==> config.mk <==
export PLATFORM = asap7
export DESIGN_NAME = elevator_scan_ctrl
export DESIGN_NICKNAME = d
export VERILOG_FILES = /design/src/rtl/elevator_scan_ctrl.sv
export SDC_FILE = /design/constraint.sdc
export NUM_CORES = 1
export LEC_CHECK = 0
export ABC_AREA = 1
export BUFFER_PORTS_ARGS = -buffer_cell BUFx2_ASAP7_75t_R
export CORE_MARGIN = 1.5
export CORE_UTILIZATION = 50
export CORNER = TC
export CTS_CLUSTER_SIZE = 12
export DETAILED_ROUTE_END_ITERATION = 7
export GPL_ROUTABILITY_DRIVEN = 1
export HOLD_SLACK_MARGIN = 12.0
export PLACE_DENSITY = 0.71
export SLEW_MARGIN = 20
export SYNTH_ARGS = -nofsm -noshare
export SYNTH_HDL_FRONTEND = slang
export SYNTH_SLANG_ARGS = --single-unit
==> constraint.sdc <==
# times in ps, capacitances in fF
create_clock -name clk -period 415 [get_ports clk]
set_clock_uncertainty 20 [all_clocks]
set_input_delay 41.5 -clock clk [delete_from_list [all_inputs] [get_ports clk]]
set_output_delay 41.5 -clock clk [all_outputs]
set_load 1 [all_outputs]
==> src/rtl/elevator_scan_ctrl.sv <==
// N-floor collective (SCAN) elevator controller: latches cabin and hall calls, keeps its
// travel direction while calls lie ahead, and drives motor, floor display and door.
module elevator_scan_ctrl #(
  parameter int FLOORS      = 4,
  parameter int DOOR_CYCLES = 4,
  parameter int FW          = $clog2(FLOORS)
) (
  input  logic              clk,
  input  logic              rst,
  input  logic [FLOORS-1:0] sensor,
  input  logic [FLOORS-1:0] car_req,
  input  logic [FLOORS-1:0] hall_up,
  input  logic [FLOORS-1:0] hall_dn,
  output logic [1:0]        ac,
  output logic [FW-1:0]     display,
  output logic              doorOpen,
  output logic [FLOORS-1:0] pending
);
  localparam int TW = (DOOR_CYCLES > 1) ? $clog2(DOOR_CYCLES) : 1;
  localparam logic [FW-1:0]     TOP    = FW'(FLOORS - 1);
  localparam logic [FW-1:0]     BOT    = {FW{1'b0}};
  localparam logic [TW-1:0]     DWELL  = TW'(DOOR_CYCLES - 1);
  localparam logic              DIR_UP = 1'b1;
  localparam logic              DIR_DN = 1'b0;
  localparam logic [FLOORS-1:0] UP_OK  = {1'b0, {(FLOORS-1){1'b1}}};
  localparam logic [FLOORS-1:0] DN_OK  = {{(FLOORS-1){1'b1}}, 1'b0};

  typedef enum logic [1:0] {IDLE = 2'd0, MOVE_UP = 2'd1, MOVE_DN = 2'd2, DOOR = 2'd3} state_t;

  state_t            state_q, state_d, dep_state_s;
  logic [FW-1:0]     floor_q, floor_d;
  logic              dir_q, dir_d;
  logic [TW-1:0]     timer_q, timer_d;
  logic [FLOORS-1:0] car_q, car_d, up_q, up_d, dn_q, dn_d;

  logic [FLOORS-1:0] hall_up_s, hall_dn_s, all_s, cand_up_s, cand_dn_s;
  logic [FLOORS-1:0] clr_car_s, clr_up_s, clr_dn_s, sup_car_s, sup_up_s, sup_dn_s;
  logic [FW-1:0]     j_lo_s, j_hi_s, j_sel_s;
  logic              dir_eff_s, up_ahead_s, dn_ahead_s, fwd_s, rev_s, dep_dir_s;
  logic              mv_up_s, j_hit_s, beyond_s, stop_s, no_calls_s, restart_s;

  function automatic logic [FLOORS-1:0] above_mask(input logic [FW-1:0] f);
    logic [FLOORS-1:0] m;
    for (int k = 0; k < FLOORS; k++) m[k] = (k > int'(f));
    return m;
  endfunction

  function automatic logic [FLOORS-1:0] below_mask(input logic [FW-1:0] f);
    logic [FLOORS-1:0] m;
    for (int k = 0; k < FLOORS; k++) m[k] = (k < int'(f));
    return m;
  endfunction

  assign hall_up_s  = hall_up & UP_OK;
  assign hall_dn_s  = hall_dn & DN_OK;
  assign all_s      = car_q | up_q | dn_q;
  assign up_ahead_s = |(all_s & above_mask(floor_q));
  assign dn_ahead_s = |(all_s & below_mask(floor_q));
  assign no_calls_s = ~|all_s;

  // Arrival floor: nearest sensor ahead of the car, and whether the car must stop there.
  always_comb begin
    cand_up_s = sensor & above_mask(floor_q);
    cand_dn_s = sensor & below_mask(floor_q);
    j_lo_s    = floor_q;
    j_hi_s    = floor_q;
    for (int k = FLOORS - 1; k >= 0; k--) j_lo_s = cand_up_s[k] ? FW'(k) : j_lo_s;
    for (int k = 0; k < FLOORS; k++)      j_hi_s = cand_dn_s[k] ? FW'(k) : j_hi_s;
    mv_up_s  = (state_q == MOVE_UP);
    j_sel_s  = mv_up_s ? j_lo_s : j_hi_s;
    j_hit_s  = mv_up_s ? (|cand_up_s) : ((state_q == MOVE_DN) && (|cand_dn_s));
    beyond_s = mv_up_s ? (|(all_s & above_mask(j_sel_s))) : (|(all_s & below_mask(j_sel_s)));
    stop_s   = car_q[j_sel_s] | (mv_up_s ? up_q[j_sel_s] : dn_q[j_sel_s])
             | (~beyond_s & (mv_up_s ? dn_q[j_sel_s] : up_q[j_sel_s]));
  end

  // Next state: FSM transitions, served-call clears and door-time call absorption.
  always_comb begin
    state_d   = state_q;
    floor_d   = floor_q;
    dir_d     = dir_q;
    timer_d   = timer_q;
    clr_car_s = {FLOORS{1'b0}};
    clr_up_s  = {FLOORS{1'b0}};
    clr_dn_s  = {FLOORS{1'b0}};
    sup_car_s = {FLOORS{1'b0}};
    sup_up_s  = {FLOORS{1'b0}};
    sup_dn_s  = {FLOORS{1'b0}};
    restart_s = 1'b0;
    if (floor_q == TOP)      dir_eff_s = DIR_DN;
    else if (floor_q == BOT) dir_eff_s = DIR_UP;
    else                     dir_eff_s = dir_q;
    fwd_s     = dir_eff_s ? up_ahead_s : dn_ahead_s;
    rev_s     = dir_eff_s ? dn_ahead_s : up_ahead_s;
    dep_dir_s = (fwd_s || !rev_s) ? dir_eff_s : ~dir_eff_s;
    if (!(fwd_s || rev_s)) dep_state_s = IDLE;
    else if (dep_dir_s)    dep_state_s = MOVE_UP;
    else                   dep_state_s = MOVE_DN;
    case (state_q)
      IDLE: begin
        if (all_s[floor_q]) begin
          state_d              = DOOR;
          timer_d              = DWELL;
          clr_car_s[floor_q]   = 1'b1;
          clr_up_s[floor_q]    = 1'b1;
          clr_dn_s[floor_q]    = 1'b1;
        end else begin
          state_d = dep_state_s;
          dir_d   = dep_dir_s;
        end
      end
      MOVE_UP, MOVE_DN: begin
        if (j_hit_s) begin
          floor_d = j_sel_s;
          if (stop_s) begin
            state_d            = DOOR;
            timer_d            = DWELL;
            clr_car_s[j_sel_s] = 1'b1;
            clr_up_s[j_sel_s]  = mv_up_s | ~beyond_s;
            clr_dn_s[j_sel_s]  = ~mv_up_s | ~beyond_s;
          end else if (!beyond_s) begin
            state_d = IDLE;
          end else begin
            state_d = state_q;
          end
        end else begin
          state_d = state_q;
        end
      end
      DOOR: begin
        sup_car_s[floor_q] = 1'b1;
        sup_up_s[floor_q]  = dir_eff_s | no_calls_s;
        sup_dn_s[floor_q]  = ~dir_eff_s | no_calls_s;
        restart_s = |((car_req & sup_car_s) | (hall_up_s & sup_up_s) | (hall_dn_s & sup_dn_s));
        if (restart_s) begin
          timer_d = DWELL;
        end else if (timer_q == {TW{1'b0}}) begin
          state_d = dep_state_s;
          dir_d   = dep_dir_s;
        end else begin
          timer_d = timer_q - TW'(1);
        end
      end
      default: state_d = IDLE;
    endcase
    if (floor_d == TOP)      dir_d = DIR_DN;
    else if (floor_d == BOT) dir_d = DIR_UP;
    else                     dir_d = dir_d;
    car_d = (car_q | car_req)   & ~clr_car_s & ~sup_car_s;
    up_d  = (up_q  | hall_up_s) & ~clr_up_s  & ~sup_up_s;
    dn_d  = (dn_q  | hall_dn_s) & ~clr_dn_s  & ~sup_dn_s;
  end

  // State and call-latch registers.
  always_ff @(posedge clk) begin
    if (!rst) begin
      state_q <= IDLE;
      floor_q <= {FW{1'b0}};
      dir_q   <= DIR_UP;
      timer_q <= {TW{1'b0}};
      car_q   <= {FLOORS{1'b0}};
      up_q    <= {FLOORS{1'b0}};
      dn_q    <= {FLOORS{1'b0}};
    end else begin
      state_q <= state_d;
      floor_q <= floor_d;
      dir_q   <= dir_d;
      timer_q <= timer_d;
      car_q   <= car_d;
      up_q    <= up_d;
      dn_q    <= dn_d;
    end
  end

  // Outputs decoded from registered state.
  always_comb begin
    case (state_q)
      MOVE_UP: ac = 2'b01;
      MOVE_DN: ac = 2'b10;
      default: ac = 2'b00;
    endcase
    display  = floor_q;
    doorOpen = (state_q == DOOR);
    pending  = all_s;
  end
endmodule

Yosys cells after proc, flatten, opt, wreduce, memory -nomap -nowiden. Cells that the tools add are included.

Eq/ne operators: 15. Reduce and logical (&&, ||, !) cells: 24. $lt $le $gt $ge: 16. Bitwise logic cells: 42. Mux-type cells: 67. $add $sub $neg: 1.

Operators by type and width (count): 4-bit bitwise AND (15); 2-bit 2-to-1 mux (24); 4-bit 2-to-1 mux (10); 4-bit OR reduction (8); 4-bit inverter (6); 4-bit OR (6); 4-bit case mux with 2 select lines (3); 1-bit 2-to-1 mux (20); 4-bit by 3-bit bitwise AND with 4-bit output (3); 2-bit case mux with 3 select lines (2); 4-bit AND reduction (3); 1-bit binary-select mux with 2-bit select (4); 2-bit equality test, second input constant (4); 2-bit greater-than comparator, first input constant (4); 2-bit zero test (4); 1-bit by 2-bit less-than comparator with 1-bit output, first input constant (4); 2-bit != test, second input constant (4); 2-bit by 3-bit less-than comparator with 1-bit output, second input constant (2); 3-bit != test, second input constant (2); 1-bit OR (6); 3-bit by 4-bit bitwise AND with 4-bit output (1); 1-bit demux with 2-bit select (2); 2-bit by 1-bit greater-or-equal comparator with 1-bit output, second input constant (2); 1-bit by 2-bit greater-than comparator with 1-bit output, first input constant (2); other kinds (17) (24).

Word-level logic and storage cells: 172. Input port bits: 18. Output and inout bits: 9. Flip-flop bits (word level): 19.

Depth between registers and ports, before layout.
Depth after elaboration: 20. Depth in mapped cells: 15. Mapped depth without buffers: 14.

Least setup slack after synthesis. No wires, ideal clock.

Path kind: reg2reg. Start: register floor_q[1], in the netlist display[1]. End: register timer_q[1]. Library setup time: 20.3 ps. Buffers on the path: 1. Arrival: 347.4 ps. Cell stages (with the launch flop): 15. Slack: 27.3 ps. Required time: 374.7 ps. Clock period less this slack: 387.7 ps. Cell sequence: DFFHQNx1 BUFx6f AND2x4 NOR2x2 OAI21x1 NAND2x2 NAND2x1 NAND2x1 OAI21x1 NAND2x2 NAND2x2 NOR2x2 NOR2x2 OAI21x1 NOR2x2.

Word-level cells in the longest chain between the ends: 16. Elaborated cells between the ends (all ways): 73. Classes of those cells: order compare (14); eq/ne (5); mux (27); bitwise (18); reduce/logical (9).

Ends and longest elaborated chain: start, declared (line 31) `logic [FW-1:0] floor_q, floor_d;`; start signal, assigned (line 158) `floor_q <= {FW{1'b0}};`; start signal, assigned (line 166) `floor_q <= floor_d;`; 1-bit by 2-bit less-than comparator with 1-bit output / 2-bit greater-than comparator (equally long branches) (line 50, 44); 4-bit by 3-bit bitwise AND with 4-bit output / 4-bit bitwise AND (equally long branches) (line 64, 63); 2-bit 2-to-1 mux (on tied branches) (4 in series) (line 68, 67); 2-bit 2-to-1 mux (line 70) `j_sel_s = mv_up_s ? j_lo_s : j_hi_s;`; 1-bit by 2-bit less-than comparator with 1-bit output (tied with other cells) (line 50) `for (int k = 0; k < FLOORS; k++) m[k] = (k < int'(f));`; 4-bit by 3-bit bitwise AND with 4-bit output / 4-bit bitwise AND (equally long branches) (line 72) `beyond_s = mv_up_s ? (|(all_s & above_mask(j_sel_s))) : (|(all_s & below_mask(j_sel_s)));`; 4-bit OR reduction (line 72); 1-bit 2-to-1 mux (line 72); 1-bit inverter (line 74) `| (~beyond_s & (mv_up_s ? dn_q[j_sel_s] : up_q[j_sel_s]));`; 1-bit bitwise AND (line 74); 1-bit OR (line 74); 2-bit != test (no source line); 4-bit AND reduction (no source line); end signal, assigned (line 160) `timer_q <= {TW{1'b0}};`; end signal, assigned (line 168) `timer_q <= timer_d;`; end, declared (line 33) `logic [TW-1:0] timer_q, timer_d;`.

Several ways; a longest one is shown, not always the timed one. The select of a mux whose other input is x is not followed. A chain may end at the register's enable or synchronous reset.

Worst setup path in the final report.
Start: register state_q[1]. End: register car_q[1].

Word-level cells in the longest chain between the ends: 15. Elaborated cells between the ends (all ways): 44. Classes of those cells: order compare (8); eq/ne (3); mux (17); bitwise (10); reduce/logical (6).

Ends and longest elaborated chain: start, declared (line 30) `state_t state_q, state_d, dep_state_s;`; start signal, assigned (line 165) `state_q <= state_d;`; 2-bit by 1-bit equality test with 1-bit output (line 69, 99); 2-bit 2-to-1 mux (line 70); 1-bit by 2-bit less-than comparator with 1-bit output (tied with other cells) (line 50); 4-bit by 3-bit bitwise AND with 4-bit output / 4-bit bitwise AND (equally long branches) (line 72); 4-bit OR reduction (line 72); 1-bit 2-to-1 mux (line 72); 1-bit inverter (line 74); 1-bit bitwise AND (line 74); 1-bit OR (line 74); 4-bit 2-to-1 mux (line 115) `if (stop_s) begin`; 4-bit 2-to-1 mux (line 113) `if (j_hit_s) begin`; 4-bit case mux with 2 select lines (line 99) `case (state_q)`; 4-bit inverter (line 149) `car_d = (car_q | car_req) & ~clr_car_s & ~sup_car_s;`; 4-bit bitwise AND (line 149); 4-bit bitwise AND (*) (line 149); end signal, assigned (line 161) `car_q <= {FLOORS{1'b0}};`; end signal, assigned (line 169) `car_q <= car_d;`; end, declared (line 34) `logic [FLOORS-1:0] car_q, car_d, up_q, up_d, dn_q, dn_d;`.

Every way passes the cells marked *; elsewhere a longest branch is shown, timed or not. The select of a mux whose other input is x is not followed.

==> summary.txt <==
Power
  • Clk network pwr share: around 6.6%
  • Total Power: 549 uW
  • Sequential Power Share: 18.0%
  • LEAKAGE: 28.7 nW
  • Switching Share: 53.9%
  • P_int: 253 uW
  • PD cells: about 16000 nW/um2
  • Switch Pwr: 296 uW
  • Worst vdd ir: 0.00329 V
  • Logic pwr share: 75.3%

Synth
  • Syn nets: 270
  • Complex-gate fraction of the synthesized area: 29.8%
  • Adder-Cell Fraction of Synth Area: 0.444%
  • Ys flop type: DFFHQNx1
  • Xor/xnor cell area share of the yosys netlist: 0%
  • Unique masters post-synth: 33
  • Async S/R FF share, synth: 0%
  • Largest family of logic cells by synthesized area: simple AND/OR/NAND/NOR gates
  • Post-Syn Area: 29.6 um2
  • Yosys reg bits: 19
  • Yosys Warn Count: 1
  • Post-synthesis simple-gate area fraction: 42.1%
  • Mean Syn Cell Area: between 0.1 and 0.15 um2
  • Seq/Total Area, Yosys: 18.7%
  • Synthesized instance count: 252

Place
  • Post-DP HPWL: 526 um
  • # port buffers: 24
  • Placed Cells: 339
  • DP Worst Slack: -4.65 ps
  • Area after DPL: 33.4 um2
  • Final GP Congestion: about 0.56

Detailed routing
  • DRC violations left: 0
  • Routed vias: around 2400
  • Routed wire length: 641 um
  • Wire length on M3: around 310 um
  • M2 WL: 254 um
  • DRT Pass-1 Iters: 2
  • Mean routed wirelength per cell: 1.78 um
  • Final ANT Viol Nets: 0
  • M4 WL post-DR: approximately 55 um
  • Average vias per placed instance: 6.53
  • Initial drt markers: 34

Timing
  • Final hold slack: approximately 14 ps
  • Tightest Pin Transition: between 70 and 80 ps
  • Post-route clock period utilization: 97.5%
  • Count of final max-slew check failures: 0
  • FMAX: around 2500 MHz
  • Worst slew margin: 75.6%
  • Final hold viol count: 0
  • Final setup viols: 0
  • Tmin final: a little over 400 ps
  • RSZ-0062 raised after global routing: false
  • Final worst slack: 10.5 ps

Setup path
  • Worst Setup Start Kind: register
  • Required time of the critical path: 434 ps
  • Crit Path Max Fanout: 6
  • Crit path kind: register to register
  • Crit. End Element: register
  • CP arrival: 424 ps

Floorplan
  • # IOs: 27
  • Core region area: 58.0 um2
  • Starting Density: 51.0%
  • Area of the die: 114 um2
  • Die Ht: 10.7 um
  • Die Wd: 10.7 um
  • Row count: 28

Flow run
  • Max-cap violations: 0

Global route
  • Tot GR Track Use: approximately 7.1%
  • Largest net degree at the start of global routing: 12
  • Total grt overflow: 0
  • First-pass GRT wire length: just over 1000 um
  • Number of global-route vias before repair: between 2000 and 2500

Outcome
  • Outcome: finished clean

CTS
  • H-Tree Level Count: 1
  • Clk pin slew, worst setup/hold paths: around 38 ps
  • TritonCTS Sinks: 19
  • CTS tree: built
  • TritonCTS Buffers: 3
  • Clock Path Buffers: 2
  • Clock root buffer: BUFx2
  • Clk Latency, worst-skew pair: 49 ps

Worst hold path
  • HP Class: input pin to register

Layout
  • Area grow syn2layout: 18.9%
  • Fin area: 35.2 um2
  • Final net count: 323
  • ANT cells: 0
  • Share of layout cells above drive strength 1: 35.5%
  • Non-filler cells in the finished layout: 360
critical path, stage by stage, from the launching register on:
cell and delay (ps):
DFFHQNx2 81, INVx2 20, NOR2x2 19, AOI21x1 25, NAND2x2 22, NAND2x2 28
NAND2x1 14, NAND2x1 14, OAI21x1 25, NAND2x2 28, NAND2x2 23, NAND2x2 22
AND4x1 30, BUFx2 18
sequential cells by signal (all words and copies together) (netlist names):
name,cells
display,2
dn_q,4
car_q,4
timer_q,2
dir_q,1
up_q,4
state_q,2
per-layer routing:
| layer | global-route usage [%] | share of wire, % | up-vias |
|---|---|---|---|
| M4 | 1.43 | 8.6 | 19 |
| M6 | 0 | 0 | 0 |
| M3 | 14.3 | 49 | 122 |
| M7 | 0 | 0 | - |
| M2 | 16.6 | 40 | 1267 |
| M1 | - | - | 944 |
| M5 | 1.97 | 2.8 | 0 |
cell usage after synthesis, types with 4 or more instances:
master	count	area share [%]
INVx1	35	5.2
NAND2x2	8	3.9
AO32x1	5	2.0
OAI21x1	19	7.5
AO22x1	4	1.8
NOR2x2	10	4.9
NAND2x1	26	7.7
AOI211x1	4	2.4
AO21x1	11	3.3
NOR3x1	13	7.1
AND2x2	9	2.7
DFFHQNx1	19	19
NAND3x1	4	2.2
NOR2x1	26	7.7
OA21x2	8	2.8
AOI21x1	16	6.3
AOI22x1	4	2.0
AND3x1	4	1.2
cells by family after synthesis:
group | after synthesis
AO/OA/AOI/OAI | 75
flip-flops | 19
buffers and inverters | 47
adder cells (fa/ha/maj) | 1
AND/OR/NAND/NOR | 110
area by class of cell:
class	instances	area (um2)
clock buffer	4	0.423
fill	344	22.8
inverter	43	2.10
multi-input combinational	186	21.4
sequential	19	5.57
tap	56	1.63
timing repair buffer	52	4.05
power groups by stage:
stage | clock (mW) | combinational, mW | sequential (mW)
4_1_cts | 0.0363 | 0.401 | 0.100
5_1_grt | 0.0386 | 0.431 | 0.100
3_3_place_gp | 0 | 0.396 | 0.102
2_1_floorplan | 0 | 0.347 | 0.0973
3_5_place_dp | 0 | 0.397 | 0.103
6_report | 0.0364 | 0.414 | 0.0990
path summary, 6_finish.rpt:
path / startpoint / endpoint / slack [ps] / cells past startpoint
worst max-delay path: state_q[1] / car_q[1] / 10 / 13
worst min-delay path: hall_dn[3] / dn_q[3] / 14 / 4
worst max register to register: state_q[1] / car_q[1] / 10 / 13
worst min register to register: up_q[3] / up_q[3] / 44 / 1
per-stage QoR:
step	setup TNS, ps	util (%)
after detailed placement	-5.52	57.5
after CTS	0	59.4
after global placement	-0.533	57.5
final	0	60.6
after floorplan	0	-
after global routing	0	60.6
cell usage in the layout, fill, tap and decap left out, drive strengths merged:
cell type	n
BUF	56
AND4	2
NOR3	13
AOI21	16
NOR2	36
AO22	4
OA21	8
AOI211	4
MAJ	1
OAI22	3
INV	43
AND3	6
AOI22	4
OAI21	19
NAND2	34
OR3	3
OR2	1
NAND3	5
DFFHQN	19
OA211	1
AO21	11
AO32	5
AND2	10
timing repair:
item | in CTS | in global routing
setup endpoints to repair | 2 | 3
setup buffers | 0 | 7
pin swaps | 0 | 1
hold endpoints to repair | 9 | 1
hold buffers | 9 | 1
gates resized for setup | 1 | 1
(Power assumes the default switching activity.)
